## src/rtl/seq_divider_pkg.sv

```systemverilog
// Shared types and helpers for the sequential restoring divider.
package seq_divider_pkg;

  localparam int DEFAULT_WIDTH = 8;

  // FIXUP is only reachable when the signed option is compiled in.
  typedef enum logic [1:0] {
    IDLE  = 2'd0,
    RUN   = 2'd1,
    DONE  = 2'd2,
    FIXUP = 2'd3
  } state_e;

  // Ceiling log2, never less than 1 so a counter always has a bit.
  function automatic int clog2(input int value);
    int w;
    w = 1;
    for (int i = 1; i < 31; i++) begin
      if ((1 << i) < value) w = i + 1;
    end
    return w;
  endfunction

endpackage

```

## src/rtl/seq_divider_step.sv

```systemverilog
// One combinational restoring-division step: shift in the next dividend
// bit, trial-subtract the divisor, keep the difference if non-negative.
import seq_divider_pkg::*;

module div_step #(
  parameter int WIDTH = DEFAULT_WIDTH
) (
  input  logic [WIDTH-1:0] rem_in,
  input  logic             bit_in,
  input  logic [WIDTH-1:0] divisor,
  output logic [WIDTH-1:0] rem_out,
  output logic             q_bit
);

  logic [WIDTH:0] shifted;
  logic [WIDTH:0] trial;
  logic [WIDTH:0] nxt;
  logic           unused_msb;

  // Trial subtraction is WIDTH+1 wide; the kept value is always < divisor,
  // so its top bit is zero and can be dropped.
  always_comb begin
    shifted    = {rem_in, bit_in};
    trial      = shifted - {1'b0, divisor};
    q_bit      = (shifted >= {1'b0, divisor});
    nxt        = q_bit ? trial : shifted;
    rem_out    = nxt[WIDTH-1:0];
    unused_msb = nxt[WIDTH];
  end

endmodule

```

## src/rtl/seq_divider.sv

```systemverilog
// Iterative unsigned restoring divider, one quotient bit per clock, with
// valid/ready request and result channels.
// Optional: define SEQ_DIVIDER_SIGNED_EN to add the signed_op input and a
// FIXUP state that restores two's-complement signs after a magnitude divide.
import seq_divider_pkg::*;

module seq_divider #(
  parameter int WIDTH = DEFAULT_WIDTH
) (
  input  logic             clk,
  input  logic             rst,
  input  logic             req_valid,
  output logic             req_ready,
  input  logic [WIDTH-1:0] dividend,
  input  logic [WIDTH-1:0] divisor,
`ifdef SEQ_DIVIDER_SIGNED_EN
  input  logic             signed_op,
`endif
  output logic             res_valid,
  input  logic             res_ready,
  output logic [WIDTH-1:0] quotient,
  output logic [WIDTH-1:0] remainder,
  output logic             div_by_zero
);

  localparam int CW = clog2(WIDTH);

  state_e           state_q, state_d;
  logic [CW-1:0]    cnt_q, cnt_d;
  logic [WIDTH-1:0] rem_q, rem_d;     // partial remainder
  logic [WIDTH-1:0] work_q, work_d;   // dividend shifts out MSB, quotient bits enter LSB
  logic [WIDTH-1:0] dvs_q, dvs_d;
  logic [WIDTH-1:0] quot_q, quot_d;
  logic [WIDTH-1:0] remd_q, remd_d;
  logic             dz_q, dz_d;
  logic [WIDTH-1:0] step_rem;
  logic             step_q;
  logic [WIDTH-1:0] dvd_mag, dvs_mag;
`ifdef SEQ_DIVIDER_SIGNED_EN
  logic             sgn_q, sgn_d;
  logic             nq_q, nq_d;       // negate quotient in FIXUP
  logic             nr_q, nr_d;       // negate remainder in FIXUP
  logic             dvd_neg, dvs_neg;
`endif

  div_step #(.WIDTH(WIDTH)) u_step (
    .rem_in  (rem_q),
    .bit_in  (work_q[WIDTH-1]),
    .divisor (dvs_q),
    .rem_out (step_rem),
    .q_bit   (step_q)
  );

  assign req_ready   = (state_q == IDLE);
  assign res_valid   = (state_q == DONE);
  assign quotient    = quot_q;
  assign remainder   = remd_q;
  assign div_by_zero = dz_q;

  // Operand magnitudes fed into the unsigned core at accept time.
  always_comb begin
`ifdef SEQ_DIVIDER_SIGNED_EN
    dvd_neg = signed_op & dividend[WIDTH-1];
    dvs_neg = signed_op & divisor[WIDTH-1];
    dvd_mag = dvd_neg ? (~dividend + 1'b1) : dividend;
    dvs_mag = dvs_neg ? (~divisor + 1'b1) : divisor;
`else
    dvd_mag = dividend;
    dvs_mag = divisor;
`endif
  end

  // Next-state and datapath control.
  always_comb begin
    state_d = state_q;
    cnt_d   = cnt_q;
    rem_d   = rem_q;
    work_d  = work_q;
    dvs_d   = dvs_q;
    quot_d  = quot_q;
    remd_d  = remd_q;
    dz_d    = dz_q;
`ifdef SEQ_DIVIDER_SIGNED_EN
    sgn_d   = sgn_q;
    nq_d    = nq_q;
    nr_d    = nr_q;
`endif
    case (state_q)
      IDLE: begin
        if (req_valid) begin
          dz_d = 1'b0;
          if (divisor == '0) begin
            // Divide by zero short-circuits straight to the result.
            state_d = DONE;
            quot_d  = '1;
            remd_d  = dividend;
            dz_d    = 1'b1;
          end else begin
            state_d = RUN;
            cnt_d   = '0;
            rem_d   = '0;
            work_d  = dvd_mag;
            dvs_d   = dvs_mag;
`ifdef SEQ_DIVIDER_SIGNED_EN
            sgn_d   = signed_op;
            nq_d    = dvd_neg ^ dvs_neg;
            nr_d    = dvd_neg;
`endif
          end
        end
      end
      RUN: begin
        rem_d  = step_rem;
        work_d = {work_q[WIDTH-2:0], step_q};
        cnt_d  = cnt_q + CW'(1);
        if (cnt_q == CW'(WIDTH - 1)) begin
`ifdef SEQ_DIVIDER_SIGNED_EN
          if (sgn_q) begin
            state_d = FIXUP;
          end else begin
            state_d = DONE;
            quot_d  = {work_q[WIDTH-2:0], step_q};
            remd_d  = step_rem;
          end
`else
          state_d = DONE;
          quot_d  = {work_q[WIDTH-2:0], step_q};
          remd_d  = step_rem;
`endif
        end
      end
`ifdef SEQ_DIVIDER_SIGNED_EN
      FIXUP: begin
        // MIN/-1 falls out naturally: magnitude MIN negates back to MIN.
        state_d = DONE;
        quot_d  = nq_q ? (~work_q + 1'b1) : work_q;
        remd_d  = nr_q ? (~rem_q + 1'b1) : rem_q;
      end
`endif
      DONE: begin
        if (res_ready) state_d = IDLE;
      end
      default: state_d = IDLE;
    endcase
  end

  // State registers with synchronous reset; reset discards any in-flight op.
  always_ff @(posedge clk) begin
    if (rst) begin
      state_q <= IDLE;
      cnt_q   <= '0;
      rem_q   <= '0;
      work_q  <= '0;
      dvs_q   <= '0;
      quot_q  <= '0;
      remd_q  <= '0;
      dz_q    <= 1'b0;
`ifdef SEQ_DIVIDER_SIGNED_EN
      sgn_q   <= 1'b0;
      nq_q    <= 1'b0;
      nr_q    <= 1'b0;
`endif
    end else begin
      state_q <= state_d;
      cnt_q   <= cnt_d;
      rem_q   <= rem_d;
      work_q  <= work_d;
      dvs_q   <= dvs_d;
      quot_q  <= quot_d;
      remd_q  <= remd_d;
      dz_q    <= dz_d;
`ifdef SEQ_DIVIDER_SIGNED_EN
      sgn_q   <= sgn_d;
      nq_q    <= nq_d;
      nr_q    <= nr_d;
`endif
    end
  end

endmodule

```

## config.mk

```make
export PLATFORM = asap7
export DESIGN_NAME = seq_divider
export DESIGN_NICKNAME = d
export VERILOG_FILES = /design/src/rtl/seq_divider_pkg.sv /design/src/rtl/seq_divider_step.sv /design/src/rtl/seq_divider.sv
export SDC_FILE = /design/constraint.sdc
export NUM_CORES = 1
export LEC_CHECK = 0
export BUFFER_PORTS_ARGS = -buffer_cell BUFx3_ASAP7_75t_R
export CAP_MARGIN = 20
export CORE_ASPECT_RATIO = 2
export CORE_UTILIZATION = 53
export CORNER = BC
export CTS_CLUSTER_DIAMETER = 15
export DETAILED_ROUTE_END_ITERATION = 7
export PLACE_DENSITY = 0.78
export RECOVER_POWER = 25
export SETUP_SLACK_MARGIN = 50.0
export SYNTH_ARGS = -nofsm -noshare
export SYNTH_HDL_FRONTEND = slang
export SYNTH_SLANG_ARGS = --single-unit
```

## constraint.sdc

```tcl
# times in ps, capacitances in fF
create_clock -name clk -period 230 [get_ports clk]
set_input_delay 46 -clock clk [delete_from_list [all_inputs] [get_ports clk]]
set_output_delay 46 -clock clk [all_outputs]
set_load 1 [all_outputs]
```

=== Yosys cells after proc, flatten, opt, wreduce, memory -nomap -nowiden ===
Cells that the tools add are included.

* Bits in registers: 46
* Output and inout bits: 19
* Word-level logic and storage cells: 52

* Add/subtract/negate cells: 2
* Order comparisons: 1
* Eq/ne operators: 8
* Mux-type cells: 24
* Bitwise logic cells: 1
* Reduce and logical (&&, ||, !) cells: 8

{| class="wikitable"
|+ Operators with widths
! operator !! count
|-
| $mux 8 || 11
|-
| $pmux 8 s2 || 4
|-
| $ge 9x8->1 || 1
|-
| $reduce_and 3->1 || 3
|-
| $logic_not 8->1 || 1
|-
| $mux 2 || 4
|-
| $sub 8x8->8 || 1
|-
| $mux 3 || 2
|-
| $ne 2x2->1 const B || 3
|-
| $pmux 2 s3 || 1
|-
| $pmux 3 s2 || 1
|-
| $ne 2x1->1 const B || 2
|-
| $reduce_and 4->1 || 1
|-
| $add 3x1->3 const B || 1
|-
| $eq 3x3->1 const B || 1
|-
| $eq 2x1->1 const B || 1
|-
| $eq 2x2->1 const B || 1
|-
| $logic_not 2->1 || 1
|-
| $reduce_and 2->1 || 1
|-
| $reduce_bool 2->1 || 1
|-
| $mux 1 || 1
|-
| $not 1->1 || 1
|}

=== Longest topological paths before layout ===
Gate-level depths: netlist (run 1).

* Word-level depth: 4
* Gate-level depth with buffers: 10

=== Cells and area by module ===
Synthesis (run 1) repeated with hierarchy kept, for this count alone.

* Cells, all modules: 350
* Area total of the unflattened synthesis: 42.719 um^2

{| class="wikitable"
|+ Modules (own cells, without submodules)
! module !! times used !! cells each !! area an instance (um^2)
|-
| seq_divider || 1 || 263 || 32.965
|-
| div_step || 1 || 87 || 9.754
|}

=== Least setup slack after synthesis (run 1) ===
Ideal clock, no wire load.

* Path kind: reg-to-reg
* Start: reg dvs_q[0]
* End: reg rem_q[4]
* Setup time: 15.2 ps
* Arrival: 212.4 ps
* Required time: 214.8 ps
* Setup slack: 2.4 ps
* Cell stages (with the launch flop): 10
* Cells stage by stage: DFFHQNx1 INVx1 AND2x2 FAx1 MAJx2 MAJx2 XNOR2x2 AO21x1 OA211x2 NOR2x1

* Word-level cells in the longest chain between the ends: 3
* Elaborated cells between the ends (all ways): 4
* Those cells by class: add/sub: 1; order compare: 1; mux: 2

{| class="wikitable"
|+ RTL lines
! element !! line !! source
|-
| start: declaration || seq_divider.sv:32 || <nowiki>logic [WIDTH-1:0] dvs_q, dvs_d;</nowiki>
|-
| start signal: assignment || seq_divider.sv:168 || <nowiki>dvs_q <= dvs_d;</nowiki>
|-
| $sub 8x8->8 or $ge 9x8->1 (tied branches) || seq_divider_step.sv:24, seq_divider_step.sv:25 ||
|-
| $mux 8 * || seq_divider_step.sv:26 || <nowiki>nxt = q_bit ? trial : shifted;</nowiki>
|-
| $pmux 8 s2 * || seq_divider.sv:88 || <nowiki>case (state_q)</nowiki>
|-
| end signal: assignment || seq_divider.sv:166 || <nowiki>rem_q <= rem_d;</nowiki>
|-
| end: declaration || seq_divider.sv:30 || <nowiki>logic [WIDTH-1:0] rem_q, rem_d;</nowiki>
|}

Every way passes the cells marked *; elsewhere a longest branch is shown, timed or not.
A chain may end at the register's enable or synchronous reset.

=== Worst setup path after layout (run 1) ===
* Start: reg dvs_q[0]
* End: reg remd_q[6] (netlist: remainder[6])

* Word-level cells in the longest chain between the ends: 4
* Elaborated cells between the ends (all ways): 5
* Those cells by class: add/sub: 1; order compare: 1; mux: 3

{| class="wikitable"
|+ RTL lines
! element !! line !! source
|-
| $sub 8x8->8 or $ge 9x8->1 (tied branches) || seq_divider_step.sv:24, seq_divider_step.sv:25 ||
|-
| $mux 8 * || seq_divider_step.sv:26 ||
|-
| $mux 8 * || seq_divider.sv:116 || <nowiki>if (cnt_q == CW'(WIDTH - 1)) begin</nowiki>
|-
| $pmux 8 s2 * || seq_divider.sv:88 ||
|-
| end signal: assignment || seq_divider.sv:170 || <nowiki>remd_q <= remd_d;</nowiki>
|-
| end: declaration || seq_divider.sv:34 || <nowiki>logic [WIDTH-1:0] remd_q, remd_d;</nowiki>
|}

Every way passes the cells marked *; elsewhere a longest branch is shown, timed or not. The select of a mux whose other input is x is not followed.

==> results.txt, run 1 <==
Yosys top cell area share: 34.60%
Max IR drop VDD: 4.875 mV
WL final: 836 µm
Vias in the first global route: 2992
FF-to-FF setup slack: 4 ps
Largest net degree at the start of global routing: 27
Synth Instances: 303
Maxcap violations: 0
Final HPWL DP: 610.9 µm
Gr ovfl total: 0
Via-per-instance ratio: 6.363
CTS root buffer: BUFx4
Post-route minimum period: 225.9 ps
Num CTS Buffers: 5
Worst-path maximum fanout: 3
List of most frequent post-synthesis cells: DFFHQNx1 (46), INVx1 (37), OA211x2 (29), AO21x1 (21), NAND2x1 (21)
Global-route wire length before repair: 1360 µm
Register bit total from synthesis: 46
CTS Sinks: 46
Setup Crit Path Kind: flip-flop to flip-flop
Initial Util: 54.44%
Drc violations: 0
Number of core rows: 44
WL per Instance: 1.742 µm
Achievable frequency: 4426 MHz
H-tree Lvls: 2
Predominant post-synthesis flop cell: DFFHQNx1
Vias: 3054
Yosys synthesis warning count: 1
Worst Setup End Kind: flip-flop
Clk slew on worst S/H paths: 20 ps
Syn avg cell area: 0.1279 µm²
DR iter-0 viols: 93
Asr flop ratio synth: 0%
Slew Viols, Final: 0
Setup crit start kind: flip-flop
Worst EP arrival: 258 ps
Skew final: 3.342 ps
CTS tree: done
Die height: 14.09 µm
CP required: 262 ps
Total GRT Usage: 9.435%
Setup violations, final: 0
Share of layout cells above drive strength 1: 51.02%
Synth Net Count: 324
Yosys cell types: 35
Hold Buf Count CTS: 0
WHS: 18.87 ps
P_leak: 35.80 nW
Run status: completed
Clk buf depth: 2
Main area contributors after synthesis: DFFHQNx1 (35%), OA211x2 (8.7%), AO21x1 (4.7%), NAND2x1 (4.7%), INVx1 (4.2%)
Final Net Count: 412
Routability cong.: 0.5254
Mapped Area: 38.77 µm²
Area Growth Syn to Fin: 31.52%
RSZ-0062 raised after global routing: true
Fin crit share: 98.23%
# diodes: 0
Final hold vios: 0
Core Footprint: 71.21 µm²
PwrDens: 18410 nW/µm²
First drt pass iteration count: 4
Yosys top cell by area: DFFHQNx1
Most frequent cell after synthesis: DFFHQNx1
Sequential element share of the synthesized area: 34.60%
Die area: 113.4 µm²
WL M2: 259 µm
Ports: 39
Final ANT Viol Nets: 0
Number of port buffers: 38
Fin Setup TNS: 0 ps
Die W: 8.047 µm
M4 wire len: 57 µm
Max-Slew Margin vs Limit: 64.29%
Slew @ Worst Pin: 114.3 ps
M3 wire length: 492 µm
Worst hold path class: primary input to flip-flop
Clock latency on the worst-skew pair: 44 ps
[sequential cells by signal (all words and copies together) (netlist names)]
name	count
rem_q	8
quotient	8
div_by_zero	1
state_q	2
remainder	8
work_q	8
cnt_q	3
dvs_q	8
[layer usage]
metal / part of all wire, % / GRT usage, %
M2: 31 / 16.47
M3: 59 / 23.39
M4: 6.8 / 2.196
M5: 3.1 / 2.933
M6: 0 / 0
M7: 0 / 0
[per-stage QoR]
stage	worst slack [ps]	util, %	std cells	instance area, µm²	total power, mW
after floorplan	2.742	-	303	39.29	0.6100
after global placement	-0.3006	65.56	445	46.69	0.6777
after detailed placement	-1.252	65.56	445	46.69	0.6803
after CTS	3.673	70.50	472	50.20	0.9181
after global routing	-2.612	71.60	480	50.99	0.9606
final	4.074	71.60	480	50.99	0.9384
[cell type report]
| cell class | count | area (µm²) |
|---|---|---|
| clock buffers | 8 | 1.050 |
| repair buffers | 97 | 9.317 |
| flip-flops and latches | 46 | 13.52 |
| fillers | 383 | 20.22 |
| well taps | 88 | 2.566 |
| inverters | 42 | 1.968 |
| multi-input cells | 199 | 22.57 |
[critical path, cell delays in order, from the launching register on]
cell      delay (ps)
DFFHQNx1          41
INVx1             11
AND2x2            18
FAx1              23
AO21x1            18
AO221x1           18
AND2x2            15
XNOR2x2           24
AO221x1           24
AND3x1            14
AOI211x1          10
[timing repair]
item | CTS | global route
setup endpoints to repair | 36 | 34
gates cloned | 2 | 0
pin swaps | 18 | 14
resized for setup | 17 | 6
setup buffers | 17 | 8
[final timing paths]
check / startpoint / to / cells after the start
max: dvs_q[0] / remainder[6] / 10
min: res_ready / state_q[1] / 3
max reg2reg: dvs_q[0] / remainder[6] / 10
min reg2reg: remainder[6] / remainder[6] / 1
[report_power, final]
group / switching, mW / leakage [nW] / internal (mW)
Combinational: 0.160 / 27.1 / 0.205
Clock: 0.102 / 0.881 / 0.116
Sequential: 0.0184 / 7.79 / 0.336
Total: 0.280 / 35.8 / 0.658
[placed cells by master (no fill, tap or decap), drive strengths merged]
cell type / count
BUF: 105
DFFHQN: 46
INV: 42
OA211: 29
AO21: 21
NAND2: 21
AND2: 18
OR3: 17
OA21: 14
AND3: 10
XNOR2: 10
AOI211: 9
AOI21: 8
NOR2: 7
AOI22: 4
OAI21: 4
AO32: 4
AO221: 4
OR4: 3
XOR2: 3
MAJ: 3
AO22: 2
NAND3: 2
OR5: 1
AO31: 1
AND4: 1
AOI221: 1
OR2: 1
FA: 1
[kinds of logic (layout without fill, tap and decap cells)]
group	after synthesis	count (layout)	share of synthesized area [%]
compound gates	100	101	30.58
simple gates	81	81	19.18
buf+inv	59	147	8.575
flops	46	46	34.60
xor+xnor	13	13	5.528
fa+ha+maj	4	4	1.542
No activity file was read; power rests on OpenSTA's default activity.
==> inputs of run 2 (changes only) <==
--- a/config.mk
+++ b/config.mk
@@ -7,2 +7,3 @@
 export LEC_CHECK = 0
+export ABC_AREA = 1
 export BUFFER_PORTS_ARGS = -buffer_cell BUFx3_ASAP7_75t_R
@@ -10,3 +11,3 @@
 export CORE_ASPECT_RATIO = 2
-export CORE_UTILIZATION = 53
+export CORE_UTILIZATION = 54
 export CORNER = BC
@@ -19,2 +20,4 @@
 export SYNTH_HDL_FRONTEND = slang
+export SYNTH_HIERARCHICAL = 1
+export SYNTH_MINIMUM_KEEP_SIZE = 0
 export SYNTH_SLANG_ARGS = --single-unit
==> constraint.sdc (replaced) <==
# times in ps, capacitances in fF
create_clock -name clk -period 230 [get_ports clk]
set_input_delay 23 -clock clk [delete_from_list [all_inputs] [get_ports clk]]
set_output_delay 23 -clock clk [all_outputs]
set_load 1 [all_outputs]
==> results.txt, run 2 <==
Run status: complete, but fails checks
Failing checks: negative setup slack
WL final: 1109 µm (+33%)
Max IR drop VDD: 5.785 mV (+19%)
Number of port buffers: 38 (unchanged)
List of most frequent post-synthesis cells: INVx1 (73), NAND2x1 (58), AOI21x1 (55), OAI21x1 (49), DFFHQNx1 (46)
Syn avg cell area: 0.1195 µm² (-6.6%)
Final Net Count: 572 (+39%)
P_leak: 45.23 nW (+26%)
Core Footprint: 91.85 µm² (+29%)
PwrDens: 22700 nW/µm² (+23%)
WL per Instance: 1.701 µm (-2.3%)
Most frequent cells in the layout: BUFx3 (95), INVx1 (56), AOI21x1 (55)
Clk slew on worst S/H paths: 19 ps (about the same)
Clock latency on the worst-skew pair: 44 ps (about the same)
Switching share of power: 42.14% (+12 points)
First drt pass iteration count: 4 (unchanged)
Die W: 8.880 µm (+10%)
Hold wc startpoint: divisor[4]
Yosys top cell by area: DFFHQNx1
Worst reg2reg path startpoint: dvs_q[4]
Slew Viols, Final: 0 (unchanged)
Vias: 3854 (+26%)
Yosys top cell area share: 26.23% (-8.4 points)
Clk buf depth: 2 (unchanged)
Worst Hold Endpoint: dvs_q[4]
Post-route minimum period: 230.3 ps (+4.324 ps)
Worst R2R End: remainder[7]
Largest net degree at the start of global routing: 21 (-22%)
Drc violations: 0 (unchanged)
Gr ovfl total: 0 (unchanged)
Final hold vios: 0 (unchanged)
Post-synthesis simple-gate area fraction: 31.65% (+12 points)
Skew final: 2.630 ps (-0.7124 ps)
Setup violations, final: 1 (+1)
Most common cell after layout, fill and taps aside: BUFx3
FF-to-FF setup slack: -0.3 ps (-4 ps)
Area Growth Syn to Fin: 30.37%
Maxcap violations: 0 (unchanged)
CTS root buffer: BUFx4
Die height: 15.76 µm (+12%)
Synth Instances: 428 (+41%)
Final ANT Viol Nets: 0 (unchanged)
Worst-path maximum fanout: 3 (unchanged)
Adder-Cell Fraction of Synth Area: 0.3992% (-1.1 points)
Most frequent cell after synthesis: INVx1
Number of core rows: 50 (+14%)
Clock share of power: 13.2% (-10 points)
RSZ-0062 raised after global routing: true
Max-Slew Margin vs Limit: 68.87% (+4.6 points)
Worst EP arrival: 261 ps (+4 ps)
Achievable frequency: 4343 MHz (-1.9%)
# diodes: 0 (unchanged)
Worst Setup End Kind: flip-flop
CP required: 261 ps (about the same)
Yosys cell types: 28 (-20%)
Yosys synthesis warning count: 33 (+32)
Final HPWL DP: 838.2 µm (+37%)
Main area contributors after synthesis: DFFHQNx1 (26%), AOI21x1 (13%), OAI21x1 (11%), NAND2x1 (9.9%), NAND3x1 (9.1%)
CTS tree: done
Sequential element share of the synthesized area: 26.23% (-8.4 points)
CTS Sinks: 46 (unchanged)
Initial Util: 55.67% (+1.2 points)
Fin Setup TNS: -0.2501 ps (-0.2501 ps)
WHS Path Cells: 4 (+1)
Via-per-instance ratio: 5.911 (-7.1%)
Fin crit share: 100.1% (+1.9 points)
Register bit total from synthesis: 46 (unchanged)
Share of layout cells above drive strength 1: 37.68% (-13 points)
Comb power frac: 61.9% (+23 points)
Sequential power share: 24.9% (-13 points)
Xor/xnor share of the synthesized area: 3.764% (-1.8 points)
Place WS: -8.568 ps (-7.316 ps)
Vias in the first global route: 3902 (+30%)
WHS: 3.203 ps (-15.67 ps)
Worst hold path class: primary input to flip-flop
Setup Crit Path Kind: flip-flop to flip-flop
Fin worst setup slack: -0.2501 ps (-4.324 ps)
Synth Net Count: 449 (+39%)
Compound-gate portion of the synthesized area: 26.60% (-4.0 points)
P_sw: 0.6378 mW (+130%)
H-tree Lvls: 2 (unchanged)
Die area: 139.9 µm² (+23%)
Routability cong.: 0.5822 (+11%)
Mapped Area: 51.13 µm² (+32%)
Global-route wire length before repair: 1737 µm (+28%)
Ports: 39 (unchanged)
Total GRT Usage: 9.932% (+0.50 points)
Largest family of logic cells by synthesized area: simple AND/OR/NAND/NOR gates
Num CTS Buffers: 5 (unchanged)
Slew @ Worst Pin: 99.61 ps (-14.66 ps)
Worst R2R Path Depth: 13 (+3)
Setup crit start kind: flip-flop
Asr flop ratio synth: 0% (unchanged)
DR iter-0 viols: 37 (-60%)
Int Pwr: 0.8756 mW (+33%)
Predominant post-synthesis flop cell: DFFHQNx1
-- run 2: cell count changes after synthesis, sizes merged, moves of 17 or more --
cell / previous run / this run
NOR2: 7 / 49
AND2: 18 / 1
OA211: 29 / 0
AOI21: 8 / 55
NAND2: 21 / 64
OAI21: 4 / 49
INV: 42 / 80
OR3: 17 / 0
NAND3: 2 / 29
-- run 2: layer usage --
layer	global-route usage [%]	up-vias	wire, µm
M1	-	1583	-
M2	15.26	2052	305
M3	25.78	165	686
M4	1.432	54	43
M5	4.518	0	73
M6	0	0	0
M7	0	-	0
-- run 2: cell families after synthesis --
group                    count (synthesis)
AND/OR/NAND/NOR                        149
AO/OA/AOI/OAI                          120
buffers and inverters                  100
flip-flops                              46
XOR/XNOR                                12
adder cells (fa/ha/maj)                  1
-- run 2: area by class of cell --
type / count / area (µm²)
multi-input combinational: 284 / 32.92
fill: 487 / 25.19
sequential: 46 / 13.43
timing repair buffer: 134 / 12.47
inverter: 80 / 3.995
tap: 100 / 2.916
clock buffer: 8 / 0.9331
-- run 2: power groups by stage --
stage                     clock, mW  sequential [mW]  combinational (mW)
after global placement            0            0.389               0.789
after CTS                     0.199            0.378               0.902
after detailed placement          0            0.390               0.798
after floorplan                   0            0.386               0.644
final                         0.199            0.377               0.937
after global routing          0.207            0.379               0.970
-- run 2: through the flow --
step           util [%]  cells  power (mW)  instance area, µm²
6_report          72.57    652       1.513               66.66
4_1_cts           70.90    641       1.479               65.13
3_3_place_gp      66.03    603       1.179               60.65
2_1_floorplan         -    428       1.029               51.38
3_5_place_dp      66.03    603       1.189               60.65
5_1_grt           72.57    652       1.556               66.66
-- run 2: how the worst max path moves through the flow --
stage | from | endpoint | slack, ps | depth (start not counted)
6_report | dvs_q[4] | remainder[7] | -0.3 | 13
5_1_grt | dvs_q[4] | remainder[7] | -8 | 13
2_1_floorplan | rem_q[4] | remainder[4] | -8 | 13
3_5_place_dp | rem_q[0] | remainder[6] | -9 | 11
3_3_place_gp | dvs_q[7] | remainder[5] | -4 | 12
4_1_cts | rem_q[3] | remainder[7] | 6 | 12
-- run 2: worst max-delay path: stages (launching register included) --
cell      delay, ps
DFFHQNx1         39
INVx2            12
XOR2x2           27
NOR2x2           12
AOI21x1          11
OAI21x1          18
BUFx6f           17
BUFx3            14
NOR3x1           10
AOI21x1          12
NAND2x1          10
NAND2x1          12
NAND3x1          11
AOI21x1           9
-- run 2: repair_timing --
item,in CTS,in global routing
cloned,2,2
endpoints found under the setup margin,45,40
hold buffers,9,0
endpoints found under the hold margin,10,0
pin swaps,15,36
setup buffers,19,9
resized for setup,17,12
==> inputs of run 3 (changes only) <==
TNS_END_PERCENT = 5   (was not set)
==> results.txt, run 3 (synthesis gave the netlist of run 2 again) <==
DR iter-0 viols: 37 (unchanged)
WL final: 958 µm (-14%)
FILL cells: 522 (+7.2%)
Maxcap violations: 0 (unchanged)
Sequential power share: 26.0% (+1.1 points)
PwrDens: 22860 nW/µm² (+0.70%)
Vias in the first global route: 3773 (-3.3%)
Achievable frequency: 4450 MHz (+2.5%)
Sequential cell area: 13.41 µm² (-0.11%)
Clk slew on worst S/H paths: 21 ps (+2 ps)
Largest net degree at the start of global routing: 28 (+33%)
Die area: 139.9 µm² (unchanged)
Most frequent cells in the layout: BUFx3 (78), INVx1 (57), AOI21x1 (55)
Ports: 39 (unchanged)
CTS tree: done
Most common cell after layout, fill and taps aside: BUFx3
Comb power frac: 58.5% (-3.4 points)
Fin Setup TNS: 0 ps (+0.2501 ps)
Max IR drop VDD: 7.005 mV (+21%)
Setup Crit Path Kind: flip-flop to flip-flop
Share of layout cells above drive strength 1: 33.91% (-3.8 points)
Area Growth Syn to Fin: 24.21%
Worst Setup End Kind: flip-flop
Slew Viols, Final: 0 (unchanged)
Routability cong.: 0.5241 (-10%)
Final hold vios: 0 (unchanged)
Via-per-instance ratio: 5.809 (-1.7%)
P_sw: 0.6238 mW (-2.2%)
Total GRT Usage: 9.103% (-0.83 points)
Slew @ Worst Pin: 102.5 ps (+2.857 ps)
Int Pwr: 0.8282 mW (-5.4%)
CTS Sinks: 46 (unchanged)
Final ANT Viol Nets: 0 (unchanged)
Core Footprint: 91.85 µm² (unchanged)
First drt pass iteration count: 2 (-2)
Post-route minimum period: 224.7 ps (-5.510 ps)
H-tree Lvls: 2 (unchanged)
Worst EP arrival: 257 ps (-5 ps)
Area of the multi-input gates: 32.69 µm² (-0.71%)
Final HPWL DP: 784.9 µm (-6.4%)
# diodes: 0 (unchanged)
Final Net Count: 542 (-5.2%)
Die W: 8.880 µm (unchanged)
Placed cell count: 595 (-1.3%)
Final non-filler cell total: 622 (-4.6%)
Gr ovfl total: 0 (unchanged)
WL per Instance: 1.540 µm (-9.4%)
Number of core rows: 50 (unchanged)
CTS root buffer: BUFx4
Vias: 3613 (-6.3%)
Place WS: -2.923 ps (+5.645 ps)
Switching share of power: 42.96% (+0.82 points)
Drc violations: 0 (unchanged)
Fin crit share: 97.71% (-2.4 points)
Setup violations, final: 0 (-1)
Number of port buffers: 38 (unchanged)
Num CTS Buffers: 5 (unchanged)
Fin worst setup slack: 5.260 ps (+5.510 ps)
Setup crit start kind: flip-flop
Initial Util: 55.67% (unchanged)
CP required: 262 ps (about the same)
Die height: 15.76 µm (unchanged)
WL M2: 273 µm (-10%)
Clock share of power: 15.5% (+2.3 points)
Clock latency on the worst-skew pair: 44 ps (about the same)
RSZ-0062 raised after global routing: true
Worst-path maximum fanout: 4 (+1)
P_leak: 42.07 nW (-7.0%)
Clk buf depth: 2 (unchanged)
Run status: completed
Max-Slew Margin vs Limit: 67.98% (-0.89 points)
M3 wire length: 612 µm (-11%)
M4 wire len: 39 µm (-9.3%)
Global-route wire length before repair: 1619 µm (-6.8%)
Skew final: 2.724 ps (+0.09407 ps)
Worst hold path class: primary input to flip-flop
==> run 3: area by class of cell <==
cell class / count / share of cell area [%]
Tap cell: 100 / 4.591
Clock inverter: 1 / 0.1148
Multi-Input combinational cell: 282 / 51.47
Clock buffer: 7 / 1.607
Sequential cell: 46 / 21.12
Timing Repair Buffer: 106 / 14.76
Inverter: 80 / 6.336
==> run 3: power by group through the flow <==
| stage | Combinational, mW | Sequential, mW | Clock, mW |
|---|---|---|---|
| 6_report | 0.850 | 0.377 | 0.226 |
| 4_1_cts | 0.835 | 0.377 | 0.227 |
| 3_5_place_dp | 0.782 | 0.389 | 0 |
| 2_1_floorplan | 0.645 | 0.386 | 0 |
| 5_1_grt | 0.882 | 0.379 | 0.234 |
| 3_3_place_gp | 0.773 | 0.388 | 0 |
==> run 3: repair_timing <==
| item | CTS | global route |
|---|---|---|
| setup buffers | 8 | 2 |
| hold buffers | 8 | 0 |
| endpoints found under the setup margin | 38 | 41 |
| gates cloned | 1 | 0 |
| pin swaps | 11 | 16 |
| gates resized for setup | 11 | 14 |
| hold endpoints to repair | 8 | 0 |
==> run 3: critical path: stages, from the launching register on <==
cell	delay, ps
DFFHQNx1	40
INVx2	11
XOR2x2	29
NOR2x2	12
NAND2x2	13
NOR3x2	15
NOR2x2	14
BUFx6f	17
NOR2x2	7
AOI21x1	12
NAND2x1	11
OAI21x1	10
NAND3x1	10
AOI21x1	10
==> run 3: through the flow <==
stage | hold slack (ps) | area, µm² | utilization [%] | total power, mW
2_1_floorplan | 28.20 | 51.38 | - | 1.031
3_3_place_gp | 41.78 | 60.07 | 65.40 | 1.161
3_5_place_dp | 42.18 | 60.07 | 65.40 | 1.171
4_1_cts | 2.566 | 62.91 | 68.49 | 1.440
5_1_grt | 2.138 | 63.51 | 69.14 | 1.495
6_report | 2.393 | 63.51 | 69.14 | 1.452
==> run 3: per-layer routing <==
layer	vias up	share of wire, %	global-route usage (%)
M6	0	0	0
M7	-	0	0
M4	24	4.1	1.641
M3	92	64	24.11
M1	1521	-	-
M2	1976	28	14.20
M5	0	3.4	2.932
==> run 3: final timing paths <==
path	start	endpoint	slack, ps	cells past startpoint
worst max-delay path	rem_q[5]	remainder[1]	5	13
worst min-delay path	rst	rem_q[4]	2	2
worst max register to register	rem_q[5]	remainder[1]	5	13
worst min register to register	remainder[5]	remainder[5]	44	3
